### config.mk
export PLATFORM = asap7
export DESIGN_NAME = nonce_scheduler
export DESIGN_NICKNAME = d
export VERILOG_FILES = /design/src/rtl/nonce_scheduler.sv
export SDC_FILE = /design/constraint.sdc
export NUM_CORES = 1
export LEC_CHECK = 0
export ABC_CLOCK_PERIOD_IN_PS = 690
export BUFFER_PORTS_ARGS = -buffer_cell BUFx2_ASAP7_75t_R
export CAP_MARGIN = 40
export CORE_MARGIN = 0.75
export CORE_UTILIZATION = 40
export CORNER = BC
export DETAILED_ROUTE_END_ITERATION = 12
export GPL_ROUTABILITY_DRIVEN = 0
export HOLD_SLACK_MARGIN = 6.0
export SETUP_SLACK_MARGIN = 5.0
export SYNTH_ARGS = -nofsm -noshare
export SYNTH_HDL_FRONTEND = slang
export SYNTH_SLANG_ARGS = --single-unit
export TNS_END_PERCENT = 20
### constraint.sdc
# times in ps, capacitances in fF
create_clock -name clk -period 690 [get_ports clk]
set_input_delay 69 -clock clk [delete_from_list [all_inputs] [get_ports clk]]
set_output_delay 69 -clock clk [all_outputs]
set_load 2 [all_outputs]
### src/rtl/nonce_scheduler.sv
// Advent-coin search sequencer: issues ASCII decimal nonces to the MD5 pipeline
// under a credit limit, retires digests in order and reports the first hit.

module nonce_digit (
    input  logic [7:0] cur,
    input  logic       cin,
    output logic [7:0] nxt,
    output logic       cout
);
    always_comb begin
        nxt  = cur;
        cout = 1'b0;
        if (cin) begin
            if (cur == 8'h00) begin
                nxt = 8'h31;  // carry into an empty byte lengthens the number
            end else if (cur == 8'h39) begin
                nxt  = 8'h30;
                cout = 1'b1;
            end else begin
                nxt = cur + 8'd1;
            end
        end
    end
endmodule

module nonce_scheduler #(
    parameter int BLOCK_HEADER_WIDTH = 64,
    parameter int RESULT_WIDTH       = 32,
    parameter int DIGEST_WIDTH       = 128,
    parameter int ZERO_NIBBLES       = 5,
    parameter int MAX_INFLIGHT       = 64
) (
    input  logic                          clk,
    input  logic                          reset,
    input  logic                          start,
    output logic                          busy,
    output logic                          hdr_valid,
    input  logic                          hdr_ready,
    output logic [BLOCK_HEADER_WIDTH-1:0] hdr_data,
    input  logic                          digest_valid,
    input  logic [DIGEST_WIDTH-1:0]       digest_data,
    output logic                          result_valid,
    output logic [RESULT_WIDTH-1:0]       result_data,
    output logic                          result_error
);
    localparam int DIGITS = BLOCK_HEADER_WIDTH / 8;
    localparam int IW     = $clog2(MAX_INFLIGHT + 1);
    localparam int ZW     = 4 * ZERO_NIBBLES;
    localparam logic [IW-1:0] MAX_CNT = IW'(MAX_INFLIGHT);
    localparam logic [DIGITS-1:0][7:0] CTR_ONE = BLOCK_HEADER_WIDTH'(8'h31);

    localparam logic [1:0] S_IDLE  = 2'd0;
    localparam logic [1:0] S_RUN   = 2'd1;
    localparam logic [1:0] S_DRAIN = 2'd2;
    localparam logic [1:0] S_DONE  = 2'd3;

    logic [1:0]              state;
    logic [DIGITS-1:0][7:0]  ctr, ctr_nxt;
    logic [DIGITS:0]         carry;
    logic [IW-1:0]           inflight, inflight_nxt;
    logic [RESULT_WIDTH-1:0] retire_nonce, win_nonce;
    logic                    exhausted, exhausted_nxt, hit, xfer, hit_now;
    logic                    unused_digest_bits;

    assign carry[0] = 1'b1;

    genvar g;
    generate
        for (g = 0; g < DIGITS; g++) begin : g_digit
            nonce_digit u_digit (
                .cur  (ctr[g]),
                .cin  (carry[g]),
                .nxt  (ctr_nxt[g]),
                .cout (carry[g+1])
            );
        end
    endgenerate

    assign busy          = (state == S_RUN) || (state == S_DRAIN);
    assign hdr_valid     = (state == S_RUN) && !exhausted && (inflight < MAX_CNT);
    assign hdr_data      = ctr;
    assign xfer          = hdr_valid && hdr_ready;
    assign hit_now       = digest_valid && (digest_data[DIGEST_WIDTH-1 -: ZW] == '0);
    assign exhausted_nxt = exhausted || (xfer && carry[DIGITS]);
    assign result_valid  = (state == S_DONE);
    assign result_error  = (state == S_DONE) && !hit;
    assign result_data   = win_nonce;
    assign unused_digest_bits = ^digest_data[DIGEST_WIDTH-ZW-1:0];

    always_comb begin
        inflight_nxt = inflight;
        if (xfer && !digest_valid)      inflight_nxt = inflight + IW'(1);
        else if (!xfer && digest_valid) inflight_nxt = inflight - IW'(1);
    end

    always_ff @(posedge clk) begin
        if (reset) begin
            state        <= S_IDLE;
            ctr          <= '0;
            inflight     <= '0;
            retire_nonce <= '0;
            win_nonce    <= '0;
            exhausted    <= 1'b0;
            hit          <= 1'b0;
        end else begin
            case (state)
                S_IDLE: if (start) begin
                    ctr          <= CTR_ONE;
                    retire_nonce <= RESULT_WIDTH'(1);
                    win_nonce    <= '0;
                    inflight     <= '0;
                    exhausted    <= 1'b0;
                    hit          <= 1'b0;
                    state        <= S_RUN;
                end
                S_RUN: begin
                    inflight  <= inflight_nxt;
                    exhausted <= exhausted_nxt;
                    if (xfer) ctr <= ctr_nxt;
                    if (hit_now) begin
                        win_nonce <= retire_nonce;
                        hit       <= 1'b1;
                        state     <= S_DRAIN;
                    end else begin
                        if (digest_valid) retire_nonce <= retire_nonce + RESULT_WIDTH'(1);
                        if (exhausted_nxt && inflight_nxt == '0) state <= S_DRAIN;
                    end
                end
                S_DRAIN: begin
                    // late digests only return credit; further hits are discarded
                    inflight <= inflight_nxt;
                    if (inflight_nxt == '0) state <= S_DONE;
                end
                default: state <= S_IDLE;
            endcase
        end
    end

    no_orphan_digest: assert property (@(posedge clk) disable iff (reset)
        digest_valid |-> (inflight != '0));

endmodule

==> metrics.cfg, run 1 <==
[outcome]
run_status = complete, no violations

[setup_path]
worstPathCellList = INVx1, NAND2x1, AND2x2, INVx1, BUFx2
crit_path_start_kind = flop
crit_slowest_cell = DFFHQNx1_ASAP7_75t_R
top_cell_family_by_delay_on_the_critical_path = simple AND/OR/NAND/NOR gates
worst_path_most_repeated_cell = INVx1_ASAP7_75t_R
end_kind = primary output
critical_path_peak_fanout = 14
timing.critical_path.arrival_ps = 324
required_time_at_the_worst_slack_endpoint_ps = 621
max_stage_delay_ps = 70
worstPathBufferInverterCount = 3
timing_worst_setup_path_type = flop to primary output

[place]
post-place-cells = 1089
port-buffer-count = 124
hpwl_um = 1638

[synth]
post_synthesis_share_of_cell_area_spent_on_xor_and_xnor_gates_pct = 3.837
ys.warnings.count = 1
synth.avg_cell_area_um2 = 0.1238
post-synth-top-area-fraction_pct = 37.04
synth-adder-area-share_pct = 0
yosysSeqAreaShare_pct = 37.04
netlist_instances = 884
yosys.area.top_type = DFFHQNx1_ASAP7_75t_R
number_of_distinct_library_cell_variants_in_the_gate_level_netlist_after_synthesis = 35
synthSimpleGateAreaFrac_pct = 29.83
postSynthNetCount = 1017
synth.area.top_cells = DFFHQNx1_ASAP7_75t_R, INVx1_ASAP7_75t_R, OA21x2_ASAP7_75t_R
synth_comb_area_leader = simple AND/OR/NAND/NOR gates
synth_compound_area_share_pct = 21.14
synth-seq-cells = 139
netlist_area_um2 = 109.4

[power_and_ir_drop]
vdd.ir_drop.worst_uv = 1863
netSwitchingFraction_pct = 28.69
power.share.clock_pct = 46.4
pwr_density_cell_nw_per_um2 = 5874
internal_power_w = 0.0005279
share_seq_of_total_power_pct = 42.7
power.share.combinational_pct = 10.8
leakage_power_nw = 80.12
report.power.total_w = 0.0007404
switching_power_w = 0.0002124

[timing]
finalClockSkew_ps = 5.337
slew-limit-headroom_pct = 43.38
report.final.setup_viol = 0
unrepaired_setup_endpoints_after_global_routing = false
worst_pin_slew_ps = 181.2
fmaxAchievable_mhz = 2546
timing_hold_violations_final = 0
finalMaxSlewViolations = 0
setup_total_negative_slack_ps = 0
finalCriticalPeriod_ps = 392.7
period_share_pct = 56.92

[drt]
m3RoutedLength_um = 1080
drt-vias-per-instance = 7.360
detailroute.via_count = 8251
detailroute.wirelength.m4_um = 190
route.final.wire_length_um = 2283
drt.antenna.violating_nets = 0
detailed_route_drc_error_count = 0
detailed_routing_iterations_pass_1 = 2
drt-initial-drc-count = 179
drt-wirelength-per-cell_um = 2.037
drt-m2-wl_um = 949

[clock_tree]
cts_tree = built
clkLatencyLatePin_ps = 64
cts_made_buffers = 17
number_of_sinks_on_the_clock_net = 139
clk_pin_slew_worst_paths_ps = 14
cts.root.buffer_cell = BUFx4_ASAP7_75t_R
post_cts.resized_instances = 0
cts.repair_timing.setup_buffer_count = 0
cts_max_path_buffers = 2
number_of_hold_buffers_added_after_cts = 0
cts.htree.levels = 4

[layout]
layout-drive-gt1-share_pct = 32.23
layoutNonFillerInstCount = 1121
layout-area-overhead-vs-synth_pct = 15.17
finalNetCount = 1119
num_antenna_cells = 0

[hold_path]
timing.hold.worst.class = flop to flop

[global_routing]
pin_count_of_the_biggest_net_entering_global_routing = 41
grt_overflow = 0
number_of_global_route_vias_before_repair = 7497
global_route.usage.total_pct = 8.446
grt_pass1_wl_um = 3593

[floorplan]
die_w_um = 18.04
rows = 61
die_h_um = 18.04
design.portCount = 233
starting_density_pct = 40.21
dieArea_um2 = 325.4
core_area_um2 = 272.2

[job]
max_cap_viol_count = 0

==> power by group through the flow <==
stage                     clock network (W)  registers (W)   logic, W
final                              0.000344       0.000316  0.0000803
after CTS                          0.000348       0.000316  0.0000802
after global routing               0.000358       0.000316  0.0000837
after detailed placement                  0       0.000326  0.0000798
after global placement                    0       0.000326  0.0000787
after floorplan                           0       0.000323  0.0000724
==> state kept, by name, summed over array words and instances (netlist names) <==
name          count
result_data      32
retire_nonce     32
hit               1
hdr_data         64
inflight          7
exhausted         1
state             2
==> stage by stage <==
step                      hold slack, ps  instance area (um2)  worst slack, ps  util, %
after floorplan                    33.87                109.4            409.9        -
after global placement             35.60                118.7            279.9    43.62
after detailed placement           35.55                119.0            307.5    43.72
after CTS                          36.01                126.0            298.8    46.31
after global routing               35.87                126.0            288.7    46.31
final                              35.72                126.0            297.3    46.31
==> cell usage after synthesis <==
master / instances
OR3x1_ASAP7_75t_R: 55
OA22x2_ASAP7_75t_R: 1
OA33x2_ASAP7_75t_R: 2
AO31x2_ASAP7_75t_R: 1
AND5x1_ASAP7_75t_R: 8
AOI211x1_ASAP7_75t_R: 3
NAND3x1_ASAP7_75t_R: 2
BUFx3_ASAP7_75t_R: 4
OA31x2_ASAP7_75t_R: 1
XNOR2x1_ASAP7_75t_R: 2
OAI22x1_ASAP7_75t_R: 32
OA21x2_ASAP7_75t_R: 49
AND2x4_ASAP7_75t_R: 4
AO32x1_ASAP7_75t_R: 4
INVx1_ASAP7_75t_R: 126
AND3x1_ASAP7_75t_R: 48
AOI21x1_ASAP7_75t_R: 25
AO221x1_ASAP7_75t_R: 1
DFFHQNx1_ASAP7_75t_R: 139
BUFx6f_ASAP7_75t_R: 3
AO21x1_ASAP7_75t_R: 45
AND4x1_ASAP7_75t_R: 33
NAND2x1_ASAP7_75t_R: 49
NOR3x1_ASAP7_75t_R: 6
XNOR2x2_ASAP7_75t_R: 14
OR5x1_ASAP7_75t_R: 9
NOR2x1_ASAP7_75t_R: 32
OAI21x1_ASAP7_75t_R: 21
XOR2x2_ASAP7_75t_R: 10
OR4x1_ASAP7_75t_R: 34
OR2x2_ASAP7_75t_R: 22
AND2x2_ASAP7_75t_R: 45
BUFx2_ASAP7_75t_R: 36
OA211x2_ASAP7_75t_R: 15
AO22x1_ASAP7_75t_R: 3
==> cell families (layout without fill, tap and decap cells) <==
family | after synthesis | in the layout
AOI/OAI and AO/OA | 203 | 203
xor gates and xnor gates | 26 | 26
buffers and inverters | 169 | 284
DFF | 139 | 139
and+or+nand+nor | 347 | 347
==> cell usage in the layout (no fill, tap or decap), types with 34 or more instances in the layout <==
cell type / synthesis / routed
AND2x2_ASAP7_75t_R: 45 / 45
AND3x1_ASAP7_75t_R: 48 / 48
AO21x1_ASAP7_75t_R: 45 / 45
BUFx2_ASAP7_75t_R: 36 / 124
DFFHQNx1_ASAP7_75t_R: 139 / 139
INVx1_ASAP7_75t_R: 126 / 126
NAND2x1_ASAP7_75t_R: 49 / 49
OA21x2_ASAP7_75t_R: 49 / 49
OR3x1_ASAP7_75t_R: 55 / 55
OR4x1_ASAP7_75t_R: 34 / 34
==> per-layer routing <==
metal	share of wire, %	vias to the layer above	GRT usage (%)
M7	0	-	0
M6	0	0	0
M5	2.8	0	2.011
M4	8.3	92	2.731
M3	47	429	16.83
M2	42	4464	19.70
M1	-	3266	-
==> worst paths after layout <==
| check | startpoint | endpoint | slack [ps] | depth (start not counted) |
|---|---|---|---|---|
| max reg2reg | state[0]$_SDFFE_PP0P_ | result_data[2]$_SDFFE_PP0P_ | 334 | 5 |
| min reg2reg | result_data[19]$_SDFFE_PP0P_ | result_data[19]$_SDFFE_PP0P_ | 36 | 1 |
| max | state[0]$_SDFFE_PP0P_ | busy | 297 | 5 |
| min | result_data[19]$_SDFFE_PP0P_ | result_data[19]$_SDFFE_PP0P_ | 36 | 1 |
==> layout make-up <==
cell class              count  area, um2
flip-flops and latches    139      40.53
fillers                  1441      146.1
inverters                 126      5.511
clock buffers              19      4.039
multi-input cells         576      59.98
repair buffers            126      9.390
clock inverters            13      3.033
well taps                 122      3.558
Note: power is estimated with default switching activity, not from simulation.
==> run 2, diff against run 1 <==
ABC_CLOCK_PERIOD_IN_PS = 403   (was 690)
clock period = 403 ps   (was 690 ps; I/O delays follow)
==> run 2 against run 1 <==
Net effect: utilization rose by 0.32 points; routed wire length fell by 0.39%; sequential power rose by 71%; global-route usage fell by 0.12 points; register-to-register slack got worse by 250 ps; non-clock buffer count rose by 7; combinational power rose by 74%; via count fell by 0.24%.
==> metrics.cfg, run 2 (same netlist as run 1, synthesis figures left out) <==
[floorplan]
die_h_um = 18.04
die_w_um = 18.04
design.portCount = 233
core_area_um2 = 272.2
rows = 61
starting_density_pct = 40.21
dieArea_um2 = 325.4

[setup_path]
max_stage_delay_ps = 64
worstPathCellList = AND3x1, AND3x1, AND4x1, AOI21x1, OR5x1, XNOR2x1, AND2x4
required_time_at_the_worst_slack_endpoint_ps = 460
crit_slowest_cell = AND4x1_ASAP7_75t_R
top_cell_family_by_delay_on_the_critical_path = simple AND/OR/NAND/NOR gates
timing_worst_setup_path_type = flop to flop
end_kind = flop
worstPathBufferInverterCount = 0
worst_path_most_repeated_cell = AND3x1_ASAP7_75t_R
critical_path_peak_fanout = 12
timing.critical_path.arrival_ps = 375
crit_path_start_kind = flop

[timing]
worst_pin_slew_ps = 156.8
slew-limit-headroom_pct = 50.98
timing_hold_violations_final = 0
report.final.setup_viol = 0
finalMaxSlewViolations = 0
finalCriticalPeriod_ps = 317.2
period_share_pct = 78.72
setup_total_negative_slack_ps = 0
finalClockSkew_ps = 5.665
fmaxAchievable_mhz = 3152
unrepaired_setup_endpoints_after_global_routing = false

[place]
post-place-cells = 1095
port-buffer-count = 124
hpwl_um = 1652

[clock_tree]
cts.htree.levels = 4
cts.repair_timing.setup_buffer_count = 0
number_of_sinks_on_the_clock_net = 139
cts_max_path_buffers = 2
clkLatencyLatePin_ps = 64
cts_made_buffers = 17
clk_pin_slew_worst_paths_ps = 14
cts_tree = built
cts.root.buffer_cell = BUFx4_ASAP7_75t_R

[drt]
drt.antenna.violating_nets = 0
drt-initial-drc-count = 139
drt-wirelength-per-cell_um = 2.016
detailroute.via_count = 8231
detailed_route_drc_error_count = 0
drt-vias-per-instance = 7.297
route.final.wire_length_um = 2274
detailed_routing_iterations_pass_1 = 4

[layout]
highest_count_cells_in_the_layout_ignoring_fill_and_taps = DFFHQNx1_ASAP7_75t_R, INVx1_ASAP7_75t_R, BUFx2_ASAP7_75t_R
largest_register_ff_count = 64
finish.utilization_pct = 46.63
nFillCells = 1467
layoutNonFillerInstCount = 1128
final_common_cell = DFFHQNx1_ASAP7_75t_R
num_antenna_cells = 0
finalNetCount = 1126
layout-area-overhead-vs-synth_pct = 15.96
layout-drive-gt1-share_pct = 32.70

[global_routing]
pin_count_of_the_biggest_net_entering_global_routing = 37
grt_pass1_wl_um = 3537
grt_overflow = 0
number_of_global_route_vias_before_repair = 7427
global_route.usage.total_pct = 8.326

[power_and_ir_drop]
pwr_density_cell_nw_per_um2 = 9907
leakage_power_nw = 80.23
vdd.ir_drop.worst_uv = 4142

[job]
max_cap_viol_count = 0

[outcome]
run_status = complete, no violations

[hold_path]
timing.hold.worst.class = primary input to flop

[run 2: timing repair]
action	4_1_cts	5_1_grt
endpoints found under the hold margin	0	1
hold buffers	0	1
resized for setup	0	0
[run 2: final timing paths]
check | slack, ps | cells past startpoint | start | end
hold reg to reg | 36 | 1 | hit$_SDFFE_PP0P_ | hit$_SDFFE_PP0P_
setup / recovery | 86 | 7 | exhausted$_SDFFE_PP0P_ | hdr_data[47]$_SDFFE_PP0P_
setup reg to reg | 86 | 7 | exhausted$_SDFFE_PP0P_ | hdr_data[47]$_SDFFE_PP0P_
hold / removal | 12 | 3 | start | exhausted$_SDFFE_PP0P_
[run 2: report_power, final]
part           leakage, nW  internal (W)  total [W]  switching (W)
combinational         52.2     0.0000592   0.000140      0.0000810
clock                 5.16      0.000280   0.000578       0.000297
sequential            22.9      0.000529   0.000539      0.0000105
[run 2: per-stage QoR]
step	cell area [um2]	total power (W)	hold WS (ps)	worst slack, ps
after floorplan	109.4	0.0006765	33.87	132.8
after global placement	119.3	0.0006967	35.59	92.37
after detailed placement	119.3	0.0006970	35.58	92.71
after CTS	126.8	0.001265	6.838	89.24
after global routing	126.9	0.001289	10.10	78.60
final	126.9	0.001257	12.24	85.76
[run 2: tightest hold or removal path, stage by stage]
cell and delay (ps):
BUFx2_ASAP7_75t_R 16, AOI21x1_ASAP7_75t_R 8, OA211x2_ASAP7_75t_R 22
[run 2: metal layers]
metal	routed length [um]	up-vias	part of all wire [%]	track usage, %
M7	0	-	0	0
M4	184	93	8.1	2.392
M5	61	0	2.7	1.998
M2	975	4456	43	20.39
M6	0	0	0	0
M3	1052	403	46	16.03
M1	-	3279	-	-
[run 2: layout make-up]
type / instances / area, um2 / area share, %
repair buffers: 133 / 9.812 / 7.732
well taps: 122 / 3.558 / 2.803
inverters: 126 / 5.511 / 4.343
clock buffers: 17 / 3.368 / 2.654
flip-flops and latches: 139 / 40.53 / 31.94
clock inverters: 15 / 4.141 / 3.263
multi-input cells: 576 / 59.98 / 47.27
==> run 3, diff against run 2 <==
ABC_CLOCK_PERIOD_IN_PS = 280   (was 403)
PLACE_DENSITY = 0.67   (was default)
clock period = 280 ps   (was 403 ps; I/O delays follow)
==> run 3 against run 2 <==
Net effect: utilization is 1.6 points higher; via count is 2.6% higher; first-iteration DRC count rose by 24%; critical path depth unchanged; clock skew fell by 0.37 ps; combinational power up 56%; highest routed layer unchanged.
==> metrics.cfg, run 3 (same netlist as run 1, synthesis figures left out) <==
[outcome]
run_status = complete, no violations

[clock_tree]
cts_max_path_buffers = 2
clkLatencyLatePin_ps = 64
cts.repair_timing.setup_buffer_count = 0
clk_pin_slew_worst_paths_ps = 15
cts.htree.levels = 4
cts_tree = built
number_of_sinks_on_the_clock_net = 139
cts.root.buffer_cell = BUFx4_ASAP7_75t_R
cts_made_buffers = 17

[layout]
largest_register_ff_count = 64
finalNetCount = 1177
highest_count_cells_in_the_layout_ignoring_fill_and_taps = DFFHQNx1_ASAP7_75t_R, BUFx2_ASAP7_75t_R, INVx1_ASAP7_75t_R
layout-area-overhead-vs-synth_pct = 19.97
final_cell_area_um2 = 131.3
nFillCells = 1421
num_antenna_cells = 0
final_common_cell = DFFHQNx1_ASAP7_75t_R
layout-drive-gt1-share_pct = 36.33

[setup_path]
crit_path_start_kind = flop
end_kind = flop
timing.critical_path.arrival_ps = 327
timing.reg2reg.setup_slack_ps = 11
critical_path_peak_fanout = 10
setup.worst_path.start = hdr_data[10]$_SDFFE_PP0P_
required_time_at_the_worst_slack_endpoint_ps = 339
timing_worst_setup_path_type = flop to flop
ff2ff_path_depth = 7
crit_end = hdr_data[47]$_SDFFE_PP0P_
crit-reg2reg-launch = hdr_data[10]$_SDFFE_PP0P_
timing.rr.end = hdr_data[47]$_SDFFE_PP0P_

[power_and_ir_drop]
pwr_density_cell_nw_per_um2 = 14140
power.share.combinational_pct = 11.7
leakage_power_nw = 88.00
report.power.total_w = 0.001856
power.share.clock_pct = 46.7
netSwitchingFraction_pct = 28.13
share_seq_of_total_power_pct = 41.6
internal_power_w = 0.001334
switching_power_w = 0.0005222
vdd.ir_drop.worst_uv = 4877

[timing]
slew-limit-headroom_pct = 74.22
setup_total_negative_slack_ps = 0
report.final.setup_viol = 0
unrepaired_setup_endpoints_after_global_routing = false
finalClockSkew_ps = 5.296
finalCriticalPeriod_ps = 268.7
timing_hold_violations_final = 0
period_share_pct = 95.96
fmaxAchievable_mhz = 3722
worst_pin_slew_ps = 82.49
hold_ws_ps = 10.46
finalMaxSlewViolations = 0

[drt]
detailroute.wirelength.m4_um = 181
drt-initial-drc-count = 173
detailroute.via_count = 8441
m3RoutedLength_um = 1108
drt-wirelength-per-cell_um = 1.947
route.final.wire_length_um = 2296
detailed_routing_iterations_pass_1 = 4
drt.antenna.violating_nets = 0
detailed_route_drc_error_count = 0
drt-vias-per-instance = 7.159
drt-m2-wl_um = 942

[floorplan]
dieArea_um2 = 325.4
die_w_um = 18.04
design.portCount = 233
starting_density_pct = 40.21
rows = 61
die_h_um = 18.04
core_area_um2 = 272.2

[hold_path]
hold-path-cell-count = 4
timing.hold.worst.class = primary input to flop

[place]
placed_area_um2 = 123.8
port-buffer-count = 124
hpwl_um = 1725

[job]
max_cap_viol_count = 0

[global_routing]
global_route.usage.total_pct = 8.606
grt_pass1_wl_um = 3681
grt_overflow = 0
number_of_global_route_vias_before_repair = 7804
pin_count_of_the_biggest_net_entering_global_routing = 40

## run 3: cell count changes in the layout (fill, tap and decap cells not counted), moves of 2 or more
| cell | change |
|---|---|
| CKINVDCx5p33_ASAP7_75t_R | +3 |
| BUFx6f_ASAP7_75t_R | +2 |
| BUFx24_ASAP7_75t_R | +2 |
| CKINVDCx10_ASAP7_75t_R | -2 |
| CKINVDCx9p33_ASAP7_75t_R | -2 |
| BUFx3_ASAP7_75t_R | +48 |
## run 3: per-layer routing
layer  share of wire [%]  global-route usage (%)  vias to the layer above
M2                    41                   20.55                     4519
M7                     0                       0                        -
M1                     -                       -                     3383
M3                    48                   17.06                      441
M6                     0                       0                        0
M5                   2.8                   2.150                        0
M4                   7.9                   2.284                       98
## run 3: layout make-up
cell class / instances / area, um2 / share of cell area [%]
Multi-Input combinational cell: 576 / 60.06 / 45.74
Sequential cell: 139 / 40.55 / 30.88
Timing Repair Buffer: 184 / 14.38 / 10.95
Inverter: 126 / 5.526 / 4.209
Clock buffer: 19 / 4.243 / 3.232
Tap cell: 122 / 3.558 / 2.710
Clock inverter: 13 / 2.989 / 2.277
## run 3: repair_timing
action	CTS	global route
endpoints found under the hold margin	11	0
gates resized for setup	2	2
endpoints found under the setup margin	3	6
hold buffers	2	0
## run 3: power by group through the flow
stage | logic, W | clock network [W] | registers, W
3_5_place_dp | 0.000217 | 0 | 0.000796
5_1_grt | 0.000228 | 0.000899 | 0.000772
2_1_floorplan | 0.000178 | 0 | 0.000795
3_3_place_gp | 0.000216 | 0 | 0.000796
4_1_cts | 0.000218 | 0.000874 | 0.000772
6_report | 0.000218 | 0.000867 | 0.000771
## run 3: worst min path at each step
stage	start	to
6_report	start	exhausted$_SDFFE_PP0P_
5_1_grt	start	exhausted$_SDFFE_PP0P_
4_1_cts	start	exhausted$_SDFFE_PP0P_
3_5_place_dp	hit$_SDFFE_PP0P_	hit$_SDFFE_PP0P_
3_3_place_gp	hit$_SDFFE_PP0P_	hit$_SDFFE_PP0P_
2_1_floorplan	hit$_SDFFE_PP0P_	hit$_SDFFE_PP0P_
## run 3: per-stage QoR
step | worst slack, ps | utilization (%) | cells
2_1_floorplan | 9.849 | - | 884
3_3_place_gp | 2.036 | 45.49 | 1145
3_5_place_dp | 2.224 | 45.49 | 1145
4_1_cts | 2.062 | 48.23 | 1179
5_1_grt | 5.034 | 48.24 | 1179
6_report | 11.30 | 48.24 | 1179
## run 3: worst max-delay path, cell delays in order, from the launching register on
cell                  delay, ps
DFFHQNx1_ASAP7_75t_R         43
AND4x1_ASAP7_75t_R           28
AND5x1_ASAP7_75t_R           40
AND4x2_ASAP7_75t_R           45
AOI21x1_ASAP7_75t_R          26
OR5x1_ASAP7_75t_R            43
XNOR2x1_ASAP7_75t_R          19
AND2x4_ASAP7_75t_R           14
